## config.mk

```make
export PLATFORM = ihp-sg13g2
export DESIGN_NAME = cic_comb_chain
export DESIGN_NICKNAME = d
export VERILOG_FILES = /design/src/rtl/cic_pkg.sv /design/src/rtl/cic_comb_stage.sv /design/src/rtl/cic_comb_chain.sv
export SDC_FILE = /design/constraint.sdc
export NUM_CORES = 1
export LEC_CHECK = 0
export CORE_ASPECT_RATIO = 1.25
export CORE_MARGIN = 20
export CORE_UTILIZATION = 45
export CTS_BUF_LIST = sg13g2_buf_4 sg13g2_buf_8
export CTS_CLUSTER_DIAMETER = 100
export DETAILED_ROUTE_END_ITERATION = 10
export DONT_BUFFER_PORTS = 1
export PLACE_DENSITY = 0.68
export RECOVER_POWER = 100
export SKIP_CTS_REPAIR_TIMING = 1
export SLEW_MARGIN = 0
export SYNTH_ARGS = -nofsm -noshare
export SYNTH_HDL_FRONTEND = slang
export SYNTH_SLANG_ARGS = --single-unit
export TNS_END_PERCENT = 20
```

## constraint.sdc

```tcl
create_clock -name clk -period 4.6 [get_ports clk]
set_input_delay 0.92 -clock clk [delete_from_list [all_inputs] [get_ports clk]]
set_output_delay 0.92 -clock clk [all_outputs]
set_load 0.02 [all_outputs]
```

## src/rtl/cic_pkg.sv

```systemverilog
// Shared CIC helper package: sizing and rounding helpers used by the comb chain
// and intended for reuse by other CIC output stages.
package cic_pkg;

  // Smallest number of bits b such that (1 << b) >= value.
  function automatic int clog2(input int value);
    int result;
    result = 0;
    for (int i = 0; i < 31; i++) begin
      if ((1 << i) < value) begin
        result = i + 1;
      end
    end
    return result;
  endfunction

  // Number of accepted samples needed before every comb delay line holds real data.
  function automatic int warmup_len(input int order, input int delay);
    return order * delay;
  endfunction

  // Half-LSB of the output word, expressed at the input width; zero when nothing is dropped.
  function automatic longint unsigned round_const(input int width_in, input int width_out);
    if (width_in > width_out) begin
      return 64'd1 << (width_in - width_out - 1);
    end
    return 64'd0;
  endfunction

endpackage

```

## src/rtl/cic_comb_stage.sv

```systemverilog
// One CIC comb stage: y = x - x[n-DIFF_DELAY] in modular arithmetic.
// The delay line only advances on valid samples, so sparse input streams work.
module cic_comb_stage #(
  parameter int WIDTH      = 24,
  parameter int DIFF_DELAY = 1
) (
  input  logic             clk,
  input  logic             reset_n,
  input  logic             clr,
  input  logic [WIDTH-1:0] in_data,
  input  logic             in_valid,
  output logic [WIDTH-1:0] out_data,
  output logic             out_valid
);

  logic [WIDTH-1:0] taps [DIFF_DELAY];

  // Delay line plus registered difference; reset and clear both empty the stage.
  always_ff @(posedge clk or negedge reset_n) begin
    if (!reset_n) begin
      for (int i = 0; i < DIFF_DELAY; i++) begin
        taps[i] <= '0;
      end
      out_data  <= '0;
      out_valid <= 1'b0;
    end else if (clr) begin
      for (int i = 0; i < DIFF_DELAY; i++) begin
        taps[i] <= '0;
      end
      out_data  <= '0;
      out_valid <= 1'b0;
    end else begin
      out_valid <= in_valid;
      if (in_valid) begin
        out_data <= in_data - taps[DIFF_DELAY-1];
        taps[0]  <= in_data;
        for (int i = 1; i < DIFF_DELAY; i++) begin
          taps[i] <= taps[i-1];
        end
      end
    end
  end

endmodule

```

## src/rtl/cic_comb_chain.sv

```systemverilog
// Comb section of the variable-rate CIC decimator.
// Cascades CIC_ORDER comb stages, hides warm-up outputs after reset or a rate
// change, and reduces the result to DATA_WIDTH_OUT bits.
// Optional macro CIC_COMB_ROUND_EN: round half-up instead of truncating.
module cic_comb_chain
  import cic_pkg::*;
#(
  parameter int DATA_WIDTH_INP  = 24,
  parameter int DATA_WIDTH_OUT  = 16,
  parameter int DATA_WIDTH_RATE = 16,
  parameter int CIC_ORDER       = 3,
  parameter int DIFF_DELAY      = 1
) (
  input  logic                       clk,
  input  logic                       reset_n,
  input  logic [DATA_WIDTH_INP-1:0]  s_axis_in_tdata,
  input  logic                       s_axis_in_tvalid,
  input  logic                       s_axis_rate_tvalid,
  input  logic [DATA_WIDTH_RATE-1:0] s_axis_rate_tdata,
  output logic [DATA_WIDTH_OUT-1:0]  m_axis_out_tdata,
  output logic                       m_axis_out_tvalid
);

  localparam int WARM_LEN = warmup_len(CIC_ORDER, DIFF_DELAY);
  localparam int CNT_W    = clog2(WARM_LEN + 1);
  localparam logic [CNT_W-1:0] WARM_MAX = CNT_W'(WARM_LEN);

  if (DATA_WIDTH_OUT > DATA_WIDTH_INP) begin : g_bad_width
    $error("cic_comb_chain: DATA_WIDTH_OUT must not exceed DATA_WIDTH_INP");
  end
  if (CIC_ORDER < 1) begin : g_bad_order
    $error("cic_comb_chain: CIC_ORDER must be at least 1");
  end
  if (DIFF_DELAY < 1 || DIFF_DELAY > 2) begin : g_bad_delay
    $error("cic_comb_chain: DIFF_DELAY must be 1 or 2");
  end

  logic [DATA_WIDTH_INP-1:0] stage_data  [CIC_ORDER+1];
  logic                      stage_valid [CIC_ORDER+1];
  logic                      in_accept;
  logic [CNT_W-1:0]          warm_cnt;
  logic                      warm_pipe [CIC_ORDER];
  logic [DATA_WIDTH_INP-1:0] final_rnd;
  logic [DATA_WIDTH_OUT-1:0] out_slice;
  logic [DATA_WIDTH_OUT-1:0] out_held;
  logic                      out_valid;
  logic                      unused_bits;

  // A rate change in the same cycle as a sample wins, so the sample never enters.
  assign in_accept      = s_axis_in_tvalid & ~s_axis_rate_tvalid;
  assign stage_data[0]  = s_axis_in_tdata;
  assign stage_valid[0] = in_accept;

  for (genvar k = 0; k < CIC_ORDER; k++) begin : g_stage
    cic_comb_stage #(
      .WIDTH      (DATA_WIDTH_INP),
      .DIFF_DELAY (DIFF_DELAY)
    ) u_stage (
      .clk       (clk),
      .reset_n   (reset_n),
      .clr       (s_axis_rate_tvalid),
      .in_data   (stage_data[k]),
      .in_valid  (stage_valid[k]),
      .out_data  (stage_data[k+1]),
      .out_valid (stage_valid[k+1])
    );
  end

  // Count accepted samples until every delay line is filled, then stop.
  always_ff @(posedge clk or negedge reset_n) begin
    if (!reset_n) begin
      warm_cnt <= '0;
    end else if (s_axis_rate_tvalid) begin
      warm_cnt <= '0;
    end else if (in_accept && warm_cnt != WARM_MAX) begin
      warm_cnt <= warm_cnt + 1'b1;
    end
  end

  // Tag each sample as warm or not and carry the tag alongside it through the stages.
  always_ff @(posedge clk or negedge reset_n) begin
    if (!reset_n) begin
      for (int i = 0; i < CIC_ORDER; i++) begin
        warm_pipe[i] <= 1'b0;
      end
    end else if (s_axis_rate_tvalid) begin
      for (int i = 0; i < CIC_ORDER; i++) begin
        warm_pipe[i] <= 1'b0;
      end
    end else begin
      warm_pipe[0] <= in_accept && (warm_cnt == WARM_MAX);
      for (int i = 1; i < CIC_ORDER; i++) begin
        warm_pipe[i] <= warm_pipe[i-1];
      end
    end
  end

`ifdef CIC_COMB_ROUND_EN
  localparam logic [DATA_WIDTH_INP-1:0] ROUND_K =
    DATA_WIDTH_INP'(round_const(DATA_WIDTH_INP, DATA_WIDTH_OUT));
  assign final_rnd = stage_data[CIC_ORDER] + ROUND_K;
`else
  assign final_rnd = stage_data[CIC_ORDER];
`endif

  assign out_slice   = final_rnd[DATA_WIDTH_INP-1 -: DATA_WIDTH_OUT];
  assign out_valid   = stage_valid[CIC_ORDER] & warm_pipe[CIC_ORDER-1];
  assign unused_bits = ^{s_axis_rate_tdata, final_rnd};

  // Remember the last delivered word so the output holds between valid pulses.
  always_ff @(posedge clk or negedge reset_n) begin
    if (!reset_n) begin
      out_held <= '0;
    end else if (s_axis_rate_tvalid) begin
      out_held <= '0;
    end else if (out_valid) begin
      out_held <= out_slice;
    end
  end

  assign m_axis_out_tvalid = out_valid;
  assign m_axis_out_tdata  = out_valid ? out_slice : out_held;

endmodule

```

==> impl_metrics.xml, run 1 <==
<?xml version="1.0" encoding="UTF-8"?>
<metrics>
  <group name="floorplanning">
    <metric name="die_height" unit="um">267</metric>
    <metric name="initial_utilization" unit="%">45.8</metric>
    <metric name="die_width" unit="um">221</metric>
    <metric name="design.portCount" unit="">61</metric>
    <metric name="dieArea" unit="sq um">59000</metric>
    <metric name="core.rowCount" unit="">59</metric>
    <metric name="core-area" unit="sq um">40400</metric>
    <metric name="num_tap_cells" unit="">0</metric>
  </group>
  <group name="synthesis">
    <metric name="main_combinational_cell_family_by_area_after_synthesis" unit="">simple AND/OR/NAND/NOR gates</metric>
    <metric name="ys_ff_latch" unit="">160</metric>
    <metric name="synth_nets" unit="">1360</metric>
    <metric name="synthSimpleGateAreaFrac" unit="%">27.5</metric>
    <metric name="synth-warning-count" unit="">1</metric>
    <metric name="synth_compound_area_share" unit="%">14.7</metric>
    <metric name="synth_xor_area_share" unit="%">7.14</metric>
    <metric name="synth.area.mux_share" unit="%">2.45</metric>
    <metric name="synth-main-ff-cell" unit="">dfrbpq_1</metric>
    <metric name="syn-mean-instance-area" unit="sq um">14.0</metric>
    <metric name="syn_inst" unit="">1316</metric>
    <metric name="synth_sequential_area_ratio" unit="%">42.4</metric>
    <metric name="mappedNetlistArea" unit="sq um">18500</metric>
    <metric name="netlist-cell-type-count" unit="">33</metric>
  </group>
  <group name="timing">
    <metric name="post-route-min-period" unit="ps">2610</metric>
    <metric name="hold_viol_final" unit="">0</metric>
    <metric name="worst_slew_margin_relative_to_its_limit" unit="%">79.2</metric>
    <metric name="fin_skew" unit="ps">6.52</metric>
    <metric name="maximum_operating_frequency" unit="MHz">384</metric>
    <metric name="setup_viol" unit="">0</metric>
    <metric name="drv_fanout" unit="">1</metric>
    <metric name="tightest_slew" unit="ps">521</metric>
    <metric name="fin_crit_sh" unit="%">56.7</metric>
    <metric name="rsz_0062_raised_after_global_routing" unit="">no</metric>
    <metric name="tns" unit="ps">0</metric>
    <metric name="timing.final.max_slew_violations" unit="">0</metric>
  </group>
  <group name="final_layout">
    <metric name="synthToLayoutAreaGrowth" unit="%">3.74</metric>
    <metric name="post_layout_nonfiller_instances" unit="">1311</metric>
    <metric name="number_of_fill_cells_in_the_layout" unit="">2381</metric>
    <metric name="insertedDiodeCount" unit="">0</metric>
    <metric name="layout-drive-gt1-share" unit="%">3.81</metric>
    <metric name="fin_area" unit="sq um">19200</metric>
    <metric name="fin_nets" unit="">1357</metric>
  </group>
  <group name="run_status">
    <metric name="outcome" unit="">complete, but fails checks</metric>
    <metric name="failed_checks" unit="">fanout limit</metric>
  </group>
  <group name="placed_design">
    <metric name="place.gp.congestion" unit="">0.491</metric>
    <metric name="place.detailed.hpwl" unit="mm">19.4</metric>
    <metric name="placement.cell_area" unit="sq um">18100</metric>
    <metric name="place.port_buffers" unit="">0</metric>
    <metric name="placed_cells" unit="">1262</metric>
  </group>
  <group name="clocking">
    <metric name="tritoncts" unit="">done</metric>
    <metric name="cts_buffers" unit="">49</metric>
    <metric name="cts_sink_count" unit="">160</metric>
    <metric name="cts.reportedPaths.clkPinSlew" unit="ps">30</metric>
    <metric name="clock_tree.root_cell" unit="">buf_8</metric>
    <metric name="clock_insertion_delay_at_the_later_pin_of_the_skew_report" unit="ps">310</metric>
    <metric name="clock_tree.buffer_depth" unit="">3</metric>
    <metric name="htree_num_levels" unit="">5</metric>
  </group>
  <group name="worst_hold_path">
    <metric name="hp-class" unit="">flip-flop to flip-flop</metric>
  </group>
  <group name="power_and_ir_drop">
    <metric name="power_frac_comb" unit="%">9.5</metric>
    <metric name="leak_pwr" unit="nW">1410</metric>
    <metric name="power.clock.fraction" unit="%">33.8</metric>
    <metric name="totalPowerFinal" unit="mW">3.54</metric>
    <metric name="switching_share" unit="%">18.1</metric>
    <metric name="internal_power" unit="mW">2.90</metric>
    <metric name="cellPowerDensity" unit="nW/um^2">185</metric>
    <metric name="pwr-share-seq" unit="%">56.7</metric>
    <metric name="total_switching_power" unit="mW">0.639</metric>
    <metric name="peakVddDrop" unit="V">0.00354</metric>
  </group>
  <group name="drt">
    <metric name="dr.first_iter.drc_count" unit="">421</metric>
    <metric name="ant_nets" unit="">0</metric>
    <metric name="via_per_inst" unit="">6.30</metric>
    <metric name="detailedRoute.firstPassIterationCount" unit="">6</metric>
    <metric name="dr_total_vias" unit="">8262</metric>
    <metric name="remaining_routing_drc_violations" unit="">0</metric>
    <metric name="routed_wire_length_per_instance" unit="um">21.4</metric>
    <metric name="wirelength_routed" unit="mm">28.1</metric>
  </group>
  <group name="grt">
    <metric name="maximum_number_of_pins_on_one_net_before_global_route_repair" unit="">161</metric>
    <metric name="grt_usage" unit="%">6.45</metric>
    <metric name="grt_overflow" unit="">0</metric>
    <metric name="first_global_vias" unit="">8192</metric>
    <metric name="grt_first_pass_wirelength" unit="mm">47.4</metric>
    <metric name="grt_antenna_before_repair" unit="">0</metric>
  </group>
  <group name="worst_setup_path">
    <metric name="kind_of_critical_path" unit="">input pin to flip-flop</metric>
    <metric name="critical_path_arrival" unit="ps">2770</metric>
    <metric name="critPathCaptureType" unit="">flip-flop</metric>
    <metric name="setup.worst_path.start_class" unit="">input pin</metric>
    <metric name="crit_path_max_fanout" unit="">5</metric>
    <metric name="timing.critical_path.required" unit="ps">4770</metric>
  </group>
  <group name="flow_run">
    <metric name="max_cap_violations" unit="">0</metric>
  </group>
</metrics>
## final cells by class
| cell class | count | area [sq um] | area share (%) |
|---|---|---|---|
| repair buffers | 42 | 305 | 1.59 |
| inverters | 63 | 343 | 1.79 |
| flip-flops and latches | 160 | 7840 | 40.9 |
| multi-input cells | 997 | 9540 | 49.7 |
| clock buffers | 49 | 1160 | 6.03 |
## flip-flops by register name (all words and copies together), names as in the netlist
signal                     cells
g_stage.u_stage.out_valid      3
warm_cnt                       2
g_stage.u_stage.taps          72
warm_pipe                      3
g_stage.u_stage.out_data      64
out_held                      16
## path summary, 6_finish.rpt
path                                           startpoint  slack, ps  depth (start not counted)                         endpoint
setup / recovery                       s_axis_in_tdata[0]       1990                         11  g_stage[0].u_stage.out_data[23]
hold / removal                               warm_pipe[2]        270                          1                     warm_pipe[1]
setup reg to reg           g_stage[0].u_stage.out_data[0]       2400                         11  g_stage[1].u_stage.out_data[21]
hold reg to reg                              warm_pipe[2]        270                          1                     warm_pipe[1]
max in group asynchronous                         reset_n       3740                          0  g_stage[2].u_stage.out_data[19]
min in group asynchronous                         reset_n        730                          0       g_stage[0].u_stage.taps[1]
## logic make-up after synthesis
logic type | Yosys count
AOI/OAI and AO/OA | 280
xor gates and xnor gates | 91
buffers and inverters | 159
DFF | 160
muxes | 25
and+or+nand+nor | 601
## power groups by stage
stage	logic, mW	clock network, mW	registers (mW)
finish	0.337	1.20	2.01
CTS	0.338	1.22	2.01
global placement	0.330	0	2.02
global route	0.382	1.28	2.01
detailed placement	0.337	0	2.02
floorplan	0.322	0	2.00
## cell usage in the layout, fill, tap and decap left out, types with 11 or more instances in the layout
master    instances
nand2b_1         80
a221oi_1         22
nor2b_1          65
nor3_1           24
dfrbpq_1        160
nor2_1          115
a21oi_1         165
mux2_1           25
buf_8            49
xnor2_1          75
nor4_1           12
a21o_1           11
xor2_1           16
and2_1           32
nand4_1          11
buf_1            42
nand2_1         202
inv_1            63
nand3_1          25
o21ai_1          72
## stage by stage
| stage | util (%) | hold WS, ps | worst slack (ps) |
|---|---|---|---|
| 6_report | 47.5 | 266 | 1990 |
| 5_1_grt | 47.5 | 270 | 1820 |
| 4_1_cts | 47.6 | 269 | 2150 |
| 3_5_place_dp | 44.8 | 261 | 1820 |
| 3_3_place_gp | 44.8 | 252 | 1870 |
| 2_1_floorplan | - | 246 | 2140 |
## cells in the mapped netlist (5+ instances only)
library cell | number | area, sq um
a221oi_1 | 22 | 319
nand2b_1 | 79 | 717
a21oi_1 | 164 | 1490
buf_1 | 84 | 610
xnor2_1 | 75 | 1090
and4_1 | 5 | 72.6
xor2_1 | 16 | 232
inv_1 | 63 | 343
and2_1 | 32 | 290
mux2_1 | 25 | 454
nand3b_1 | 5 | 63.5
o21ai_1 | 72 | 653
nor2_1 | 115 | 835
nor2b_1 | 63 | 572
nand4_1 | 11 | 120
nor4_1 | 10 | 109
or4_1 | 5 | 72.6
and3_1 | 6 | 76.2
or2_1 | 6 | 54.4
nand3_1 | 25 | 227
or3_1 | 7 | 88.9
nor3_1 | 24 | 218
buf_2 | 10 | 90.7
dfrbpq_1 | 160 | 7840
a21o_1 | 11 | 140
nand2_1 | 202 | 1470
a22oi_1 | 10 | 108
## per-layer routing
metal,wire length [um],GRT usage [%]
Metal2,14900,15.8
Metal3,12400,10.5
Metal5,3,0
Metal4,796,0
## worst max-delay path, stage by stage
cell	delay, ps
nand2b_1	120
o21ai_1	160
a21o_1	180
nor4_1	340
or4_1	210
nand3_1	160
o21ai_1	80
nand4_1	210
a21oi_1	160
nor3_1	70
nor4_1	140
Note: power is estimated with default switching activity, not from simulation.
==> run 2: changes to the inputs <==
Settings changed: ABC_AREA set to 1, PLACE_DENSITY 0.68 to 0.71.
Clock period 4.6 ns to 2.3 ns, I/O delays scaled along.
==> impl_metrics.xml, run 2 <==
<?xml version="1.0" encoding="UTF-8"?>
<metrics>
  <group name="run_status">
    <metric name="outcome" unit="">complete, but fails checks</metric>
    <metric name="failed_checks" unit="">fanout limit</metric>
  </group>
  <group name="final_layout">
    <metric name="largest_register" unit="">g_stage.u_stage.taps</metric>
    <metric name="number_of_flip_flops_in_the_largest_register" unit="">72</metric>
    <metric name="layout.cells.most_common" unit="">nand2_1</metric>
    <metric name="most-common-layout-cells" unit="">nand2_1, inv_1, o21ai_1</metric>
    <metric name="insertedDiodeCount" unit="">0</metric>
    <metric name="layout-drive-gt1-share" unit="%">7.59</metric>
    <metric name="biggestRegsByFlops" unit="">g_stage.u_stage.taps: 72 flops, g_stage.u_stage.out_data: 64 flops, out_held: 16 flops</metric>
    <metric name="fin_nets" unit="">1324</metric>
    <metric name="final_util" unit="%">50.2</metric>
    <metric name="synthToLayoutAreaGrowth" unit="%">9.64</metric>
  </group>
  <group name="worst_setup_path">
    <metric name="reg2reg_depth" unit="">27</metric>
    <metric name="crit_path_max_fanout" unit="">3</metric>
    <metric name="critical_path.reg2reg.startpoint" unit="">g_stage[0].u_stage.out_data[1]</metric>
    <metric name="timing.critical_path.required" unit="ps">2480</metric>
    <metric name="critical_path_arrival" unit="ps">2460</metric>
    <metric name="r2r_slack" unit="ps">30</metric>
    <metric name="kind_of_critical_path" unit="">flip-flop to flip-flop</metric>
    <metric name="setup.worst_path.start_class" unit="">flip-flop</metric>
    <metric name="critPathCaptureType" unit="">flip-flop</metric>
    <metric name="timing.rr.end" unit="">g_stage[1].u_stage.out_data[23]</metric>
  </group>
  <group name="synthesis">
    <metric name="netlist-cell-type-count" unit="">27</metric>
    <metric name="synthTopCellsByArea" unit="">dfrbpq_1, nand2_1, o21ai_1, inv_1, nor2_1</metric>
    <metric name="ys_top_cells_by_count" unit="">nand2_1, inv_1, dfrbpq_1</metric>
    <metric name="synth_sequential_area_ratio" unit="%">48.9</metric>
    <metric name="ys_ff_latch" unit="">160</metric>
    <metric name="synthDominantCellAreaShare" unit="%">48.9</metric>
    <metric name="synth-warning-count" unit="">1</metric>
    <metric name="syn-mean-instance-area" unit="sq um">13.6</metric>
    <metric name="synth.area.mux_share" unit="%">0</metric>
    <metric name="netlist.top_cell.by_area" unit="">dfrbpq_1</metric>
    <metric name="synthSimpleGateAreaFrac" unit="%">26.8</metric>
    <metric name="mappedNetlistArea" unit="sq um">16000</metric>
    <metric name="synth_compound_area_share" unit="%">14.8</metric>
    <metric name="synth-main-ff-cell" unit="">dfrbpq_1</metric>
    <metric name="main_combinational_cell_family_by_area_after_synthesis" unit="">simple AND/OR/NAND/NOR gates</metric>
    <metric name="synth_nets" unit="">1221</metric>
    <metric name="synth_xor_area_share" unit="%">2.08</metric>
    <metric name="synthMostInstantiatedCell" unit="">nand2_1</metric>
    <metric name="syn_inst" unit="">1177</metric>
  </group>
  <group name="floorplanning">
    <metric name="die_height" unit="um">251</metric>
    <metric name="core.rowCount" unit="">55</metric>
    <metric name="core-area" unit="sq um">35000</metric>
    <metric name="initial_utilization" unit="%">45.8</metric>
    <metric name="design.portCount" unit="">61</metric>
    <metric name="num_tap_cells" unit="">0</metric>
    <metric name="dieArea" unit="sq um">52400</metric>
    <metric name="die_width" unit="um">209</metric>
  </group>
  <group name="clocking">
    <metric name="clock_tree.buffer_depth" unit="">3</metric>
    <metric name="clock_tree.root_cell" unit="">buf_8</metric>
    <metric name="htree_num_levels" unit="">5</metric>
    <metric name="cts_buffers" unit="">49</metric>
    <metric name="cts_sink_count" unit="">160</metric>
    <metric name="clock_insertion_delay_at_the_later_pin_of_the_skew_report" unit="ps">300</metric>
    <metric name="tritoncts" unit="">done</metric>
    <metric name="cts.reportedPaths.clkPinSlew" unit="ps">30</metric>
  </group>
  <group name="flow_run">
    <metric name="max_cap_violations" unit="">0</metric>
  </group>
  <group name="timing">
    <metric name="setup_ws" unit="ps">27.5</metric>
    <metric name="hold-worst-slack" unit="ps">215</metric>
    <metric name="fin_crit_sh" unit="%">98.8</metric>
    <metric name="timing.final.max_slew_violations" unit="">0</metric>
    <metric name="post-route-min-period" unit="ps">2270</metric>
    <metric name="worst_slew_margin_relative_to_its_limit" unit="%">87.9</metric>
    <metric name="rsz_0062_raised_after_global_routing" unit="">yes</metric>
    <metric name="maximum_operating_frequency" unit="MHz">440</metric>
    <metric name="drv_fanout" unit="">1</metric>
    <metric name="setup_viol" unit="">0</metric>
    <metric name="tightest_slew" unit="ps">303</metric>
    <metric name="fin_skew" unit="ps">5.05</metric>
    <metric name="hold_viol_final" unit="">0</metric>
  </group>
  <group name="power_and_ir_drop">
    <metric name="total_switching_power" unit="mW">1.32</metric>
    <metric name="switching_share" unit="%">18.6</metric>
    <metric name="cellPowerDensity" unit="nW/um^2">405</metric>
    <metric name="peakVddDrop" unit="V">0.00908</metric>
    <metric name="internal_power" unit="mW">5.80</metric>
    <metric name="power_frac_comb" unit="%">10.3</metric>
    <metric name="leak_pwr" unit="nW">1160</metric>
    <metric name="power.clock.fraction" unit="%">33.4</metric>
    <metric name="pwr-share-seq" unit="%">56.3</metric>
  </group>
  <group name="drt">
    <metric name="dr.first_iter.drc_count" unit="">276</metric>
    <metric name="dr_total_vias" unit="">7267</metric>
    <metric name="routed_wire_length_per_instance" unit="um">18.9</metric>
    <metric name="detailedRoute.firstPassIterationCount" unit="">4</metric>
    <metric name="ant_nets" unit="">0</metric>
    <metric name="wirelength_routed" unit="mm">24.2</metric>
    <metric name="remaining_routing_drc_violations" unit="">0</metric>
    <metric name="via_per_inst" unit="">5.69</metric>
  </group>
  <group name="worst_hold_path">
    <metric name="whs_path_depth" unit="">1</metric>
    <metric name="min_from" unit="">s_axis_rate_tvalid</metric>
    <metric name="hold_end" unit="">warm_cnt[1]</metric>
    <metric name="hp-class" unit="">input pin to flip-flop</metric>
  </group>
  <group name="grt">
    <metric name="grt_antenna_before_repair" unit="">0</metric>
    <metric name="grt_usage" unit="%">6.33</metric>
    <metric name="grt_overflow" unit="">0</metric>
    <metric name="first_global_vias" unit="">7230</metric>
    <metric name="grt_first_pass_wirelength" unit="mm">40.2</metric>
    <metric name="maximum_number_of_pins_on_one_net_before_global_route_repair" unit="">161</metric>
  </group>
  <group name="placed_design">
    <metric name="place.detailed.hpwl" unit="mm">17.5</metric>
    <metric name="place.port_buffers" unit="">0</metric>
    <metric name="place.gp.congestion" unit="">0.498</metric>
    <metric name="dpl_worst_slack" unit="ps">-76.4</metric>
  </group>
</metrics>
[run 2: changes by cell type in the layout (fill, tap and decap cells not counted), sizes merged, moves of 38 or more]
cell / change
nand2b: -56
nand3: +38
a21oi: -89
o21ai: +87
nor2b: -53
inv: +109
xnor2: -55
nand2: +101
buf: +44
[run 2: cells by family after synthesis]
group	Yosys count
compound gates	256
xor+xnor	23
buf+inv	206
flops	160
simple gates	532
[run 2: stage by stage]
step                      instance area, sq um  setup TNS (ps)  instances  power (mW)
after floorplan                          16000               0       1177        4.58
final                                    17600               0       1278        7.12
after CTS                                17400               0       1261        7.12
after global placement                   16300           -97.6       1212        4.71
after global routing                     17600           -1790       1278        7.42
after detailed placement                 16300            -244       1212        4.73
[run 2: per-layer routing]
metal   vias to the layer above  wire (um)  GRT usage (%)
Metal3                       79      10700           10.0
Metal2                     3104      13000           16.0
Metal4                        0        485              0
Metal1                     4084          -              -
Metal5                        -          0              0
[run 2: worst max path at each step]
stage,start,to,slack [ps],cells after the start
floorplan,s_axis_in_tdata[0],g_stage[0].u_stage.out_data[23],60,28
global placement,s_axis_in_tdata[0],g_stage[0].u_stage.out_data[23],-60,28
detailed placement,s_axis_in_tdata[1],g_stage[0].u_stage.out_data[23],-80,28
CTS,g_stage[1].u_stage.out_data[3],g_stage[2].u_stage.out_data[23],20,28
global route,g_stage[0].u_stage.out_data[1],g_stage[1].u_stage.out_data[23],-220,27
finish,g_stage[0].u_stage.out_data[1],g_stage[1].u_stage.out_data[23],30,27
[run 2: layout make-up]
class / count / area [sq um]
fillers: 2091 / 17400
flip-flops and latches: 160 / 7840
multi-input cells: 811 / 7030
clock buffers: 49 / 1160
inverters: 172 / 942
repair buffers: 86 / 624
[run 2: critical path: stages, from the launching register on]
cell	delay, ps
dfrbpq_2	190
xnor2_1	120
nand2_2	80
nand2_2	50
nand2_2	50
nand2_2	50
nand2_2	50
nand3_1	70
nand3_1	130
nand3_1	80
nand3_1	120
nand2_2	50
nand3_1	100
nand2_2	60
nand3_1	120
nand2_2	60
nand3_1	90
nand2_2	50
nand3_1	90
nand2_2	60
nand2_2	50
nand2_2	40
nand3_1	100
nand2_2	60
nand2_2	50
nand2_2	30
nand3_1	90
nand2_1	50
[run 2: power by group through the flow]
| stage | clock network [mW] | logic [mW] | registers (mW) |
|---|---|---|---|
| after floorplan | 0 | 0.552 | 4.03 |
| after global placement | 0 | 0.676 | 4.04 |
| after detailed placement | 0 | 0.691 | 4.04 |
| after CTS | 2.41 | 0.694 | 4.01 |
| after global routing | 2.55 | 0.839 | 4.03 |
| final | 2.38 | 0.732 | 4.01 |
==> run 3: changes to the inputs <==
--- a/config.mk
+++ b/config.mk
@@ -14,5 +14,4 @@
 export DETAILED_ROUTE_END_ITERATION = 10
 export DONT_BUFFER_PORTS = 1
-export PLACE_DENSITY = 0.71
 export RECOVER_POWER = 100
 export SKIP_CTS_REPAIR_TIMING = 1
==> constraint.sdc (replaced) <==
create_clock -name clk -period 2.3 [get_ports clk]
set_input_delay 0.46 -clock clk [delete_from_list [all_inputs] [get_ports clk]]
set_output_delay 0.46 -clock clk [all_outputs]
set_load 0.1 [all_outputs]
==> impl_metrics.xml, run 3 (synthesis gave the netlist of run 2 again) <==
<?xml version="1.0" encoding="UTF-8"?>
<metrics>
  <group name="run_status">
    <metric name="outcome" unit="">complete, but fails checks</metric>
    <metric name="failed_checks" unit="">fanout limit, setup timing</metric>
  </group>
  <group name="timing">
    <metric name="tns" unit="ps">-268</metric>
    <metric name="drv_fanout" unit="">1</metric>
    <metric name="setup_ws" unit="ps">-261</metric>
    <metric name="fin_crit_sh" unit="%">111</metric>
    <metric name="post-route-min-period" unit="ps">2560</metric>
    <metric name="worst_slew_margin_relative_to_its_limit" unit="%">78.6</metric>
    <metric name="maximum_operating_frequency" unit="MHz">390</metric>
    <metric name="setup_viol" unit="">2</metric>
    <metric name="fin_skew" unit="ps">8.32</metric>
    <metric name="timing.final.max_slew_violations" unit="">0</metric>
    <metric name="hold_viol_final" unit="">0</metric>
    <metric name="rsz_0062_raised_after_global_routing" unit="">yes</metric>
    <metric name="tightest_slew" unit="ps">536</metric>
  </group>
  <group name="floorplanning">
    <metric name="core-area" unit="sq um">35000</metric>
    <metric name="design.portCount" unit="">61</metric>
    <metric name="dieArea" unit="sq um">52400</metric>
    <metric name="die_width" unit="um">209</metric>
    <metric name="initial_utilization" unit="%">45.8</metric>
    <metric name="core.rowCount" unit="">55</metric>
    <metric name="die_height" unit="um">251</metric>
    <metric name="num_tap_cells" unit="">0</metric>
  </group>
  <group name="final_layout">
    <metric name="layout.cells.most_common" unit="">nand2_1</metric>
    <metric name="number_of_flip_flops_in_the_largest_register" unit="">72</metric>
    <metric name="final_util" unit="%">51.6</metric>
    <metric name="fin_area" unit="sq um">18100</metric>
    <metric name="synthToLayoutAreaGrowth" unit="%">12.6</metric>
    <metric name="number_of_fill_cells_in_the_layout" unit="">2028</metric>
    <metric name="most-common-layout-cells" unit="">nand2_1, inv_1, o21ai_1</metric>
    <metric name="biggestRegsByFlops" unit="">g_stage.u_stage.taps: 72 flops, g_stage.u_stage.out_data: 64 flops, out_held: 16 flops</metric>
    <metric name="fin_nets" unit="">1378</metric>
    <metric name="largest_register" unit="">g_stage.u_stage.taps</metric>
    <metric name="insertedDiodeCount" unit="">0</metric>
    <metric name="layout-drive-gt1-share" unit="%">9.68</metric>
  </group>
  <group name="worst_setup_path">
    <metric name="cpMaxStageDelayCell" unit="">dfrbpq_2</metric>
    <metric name="path_common_cell" unit="">buf_1</metric>
    <metric name="timing.critical_path.required" unit="ps">2470</metric>
    <metric name="critPathCaptureType" unit="">flip-flop</metric>
    <metric name="critical_path_arrival" unit="ps">2730</metric>
    <metric name="critical-path-max-stage-delay" unit="ps">190</metric>
    <metric name="crit_path_max_fanout" unit="">3</metric>
    <metric name="kind_of_critical_path" unit="">flip-flop to flip-flop</metric>
    <metric name="setup.worst_path.start_class" unit="">flip-flop</metric>
  </group>
  <group name="grt">
    <metric name="grt_usage" unit="%">6.47</metric>
    <metric name="first_global_vias" unit="">7439</metric>
    <metric name="maximum_number_of_pins_on_one_net_before_global_route_repair" unit="">161</metric>
    <metric name="grt_antenna_before_repair" unit="">0</metric>
    <metric name="grt_first_pass_wirelength" unit="mm">41.4</metric>
    <metric name="grt_overflow" unit="">0</metric>
  </group>
  <group name="drt">
    <metric name="remaining_routing_drc_violations" unit="">0</metric>
    <metric name="ant_nets" unit="">0</metric>
    <metric name="metal4RoutedLength" unit="um">238</metric>
    <metric name="route.metal3.wl" unit="mm">11.3</metric>
    <metric name="detailedRoute.firstPassIterationCount" unit="">5</metric>
    <metric name="dr_total_vias" unit="">7490</metric>
    <metric name="via_per_inst" unit="">5.62</metric>
    <metric name="metal2Wirelength" unit="mm">13.8</metric>
    <metric name="dr.first_iter.drc_count" unit="">271</metric>
    <metric name="wirelength_routed" unit="mm">25.3</metric>
    <metric name="routed_wire_length_per_instance" unit="um">19.0</metric>
  </group>
  <group name="clocking">
    <metric name="cts_buffers" unit="">49</metric>
    <metric name="tritoncts" unit="">done</metric>
    <metric name="cts.reportedPaths.clkPinSlew" unit="ps">30</metric>
    <metric name="cts_sink_count" unit="">160</metric>
    <metric name="htree_num_levels" unit="">5</metric>
    <metric name="clock_tree.root_cell" unit="">buf_8</metric>
    <metric name="clock_insertion_delay_at_the_later_pin_of_the_skew_report" unit="ps">300</metric>
    <metric name="clock_tree.buffer_depth" unit="">3</metric>
  </group>
  <group name="power_and_ir_drop">
    <metric name="leak_pwr" unit="nW">1150</metric>
    <metric name="totalPowerFinal" unit="mW">7.20</metric>
    <metric name="peakVddDrop" unit="V">0.0182</metric>
    <metric name="cellPowerDensity" unit="nW/um^2">399</metric>
  </group>
  <group name="placed_design">
    <metric name="placement.cell_area" unit="sq um">16500</metric>
    <metric name="place.port_buffers" unit="">0</metric>
    <metric name="place.detailed.hpwl" unit="mm">17.5</metric>
    <metric name="place.gp.congestion" unit="">0.497</metric>
  </group>
  <group name="worst_hold_path">
    <metric name="hp-class" unit="">input pin to flip-flop</metric>
  </group>
  <group name="flow_run">
    <metric name="max_cap_violations" unit="">0</metric>
  </group>
</metrics>
-- run 3: cell count changes in the layout (fill, tap and decap cells not counted), sizes merged --
cell / previous run / this run
buf: 135 / 189
-- run 3: cell type report --
| class | count | area, sq um | share of cell area (%) |
|---|---|---|---|
| clock buffer | 49 | 1160 | 6.40 |
| inverter | 172 | 953 | 5.27 |
| sequential | 160 | 7850 | 43.4 |
| multi-input combinational | 811 | 7060 | 39.1 |
| timing repair buffer | 140 | 1050 | 5.80 |
-- run 3: critical path: cells and delay by family, from the launching register on --
family | cells | cell delay, ps
simple gates | 2 | 100
compound gates | 1 | 80
flops | 1 | 190
buf+inv | 27 | 1950
xor+xnor | 1 | 130
-- run 3: through the flow --
stage                     hold slack [ps]  worst slack [ps]  std cells
after floorplan                       246              58.4       1177
after detailed placement              255             -90.9       1235
after global placement                248             -79.6       1235
final                                 213              -261       1332
after global routing                  193              -449       1332
after CTS                             215              6.36       1284
-- run 3: worst paths after layout --
path,startpoint,endpoint,cells past startpoint,slack [ps]
max in group asynchronous,reset_n,out_held[3],0,1880
worst min register to register,warm_pipe[2],warm_pipe[1],1,260
min in group asynchronous,reset_n,g_stage[0].u_stage.taps[23],0,270
worst min-delay path,s_axis_rate_tvalid,warm_cnt[1],1,210
worst max-delay path,g_stage[0].u_stage.out_data[1],g_stage[1].u_stage.out_data[1],31,-260
worst max register to register,g_stage[0].u_stage.out_data[1],g_stage[1].u_stage.out_data[1],31,-260
-- run 3: layer usage --
metal   GRT usage (%)  vias up  part of all wire, %
Metal1              -     4189                    -
Metal4              0        0                 0.94
Metal2           16.0     3252                   55
Metal5              0        -                    0
Metal3           10.6       49                   45
-- run 3: power by group --
part | internal, mW | switching, mW | total [mW]
clock network | 1.56 | 0.835 | 2.39
registers | 3.95 | 0.0629 | 4.01
logic | 0.324 | 0.468 | 0.792
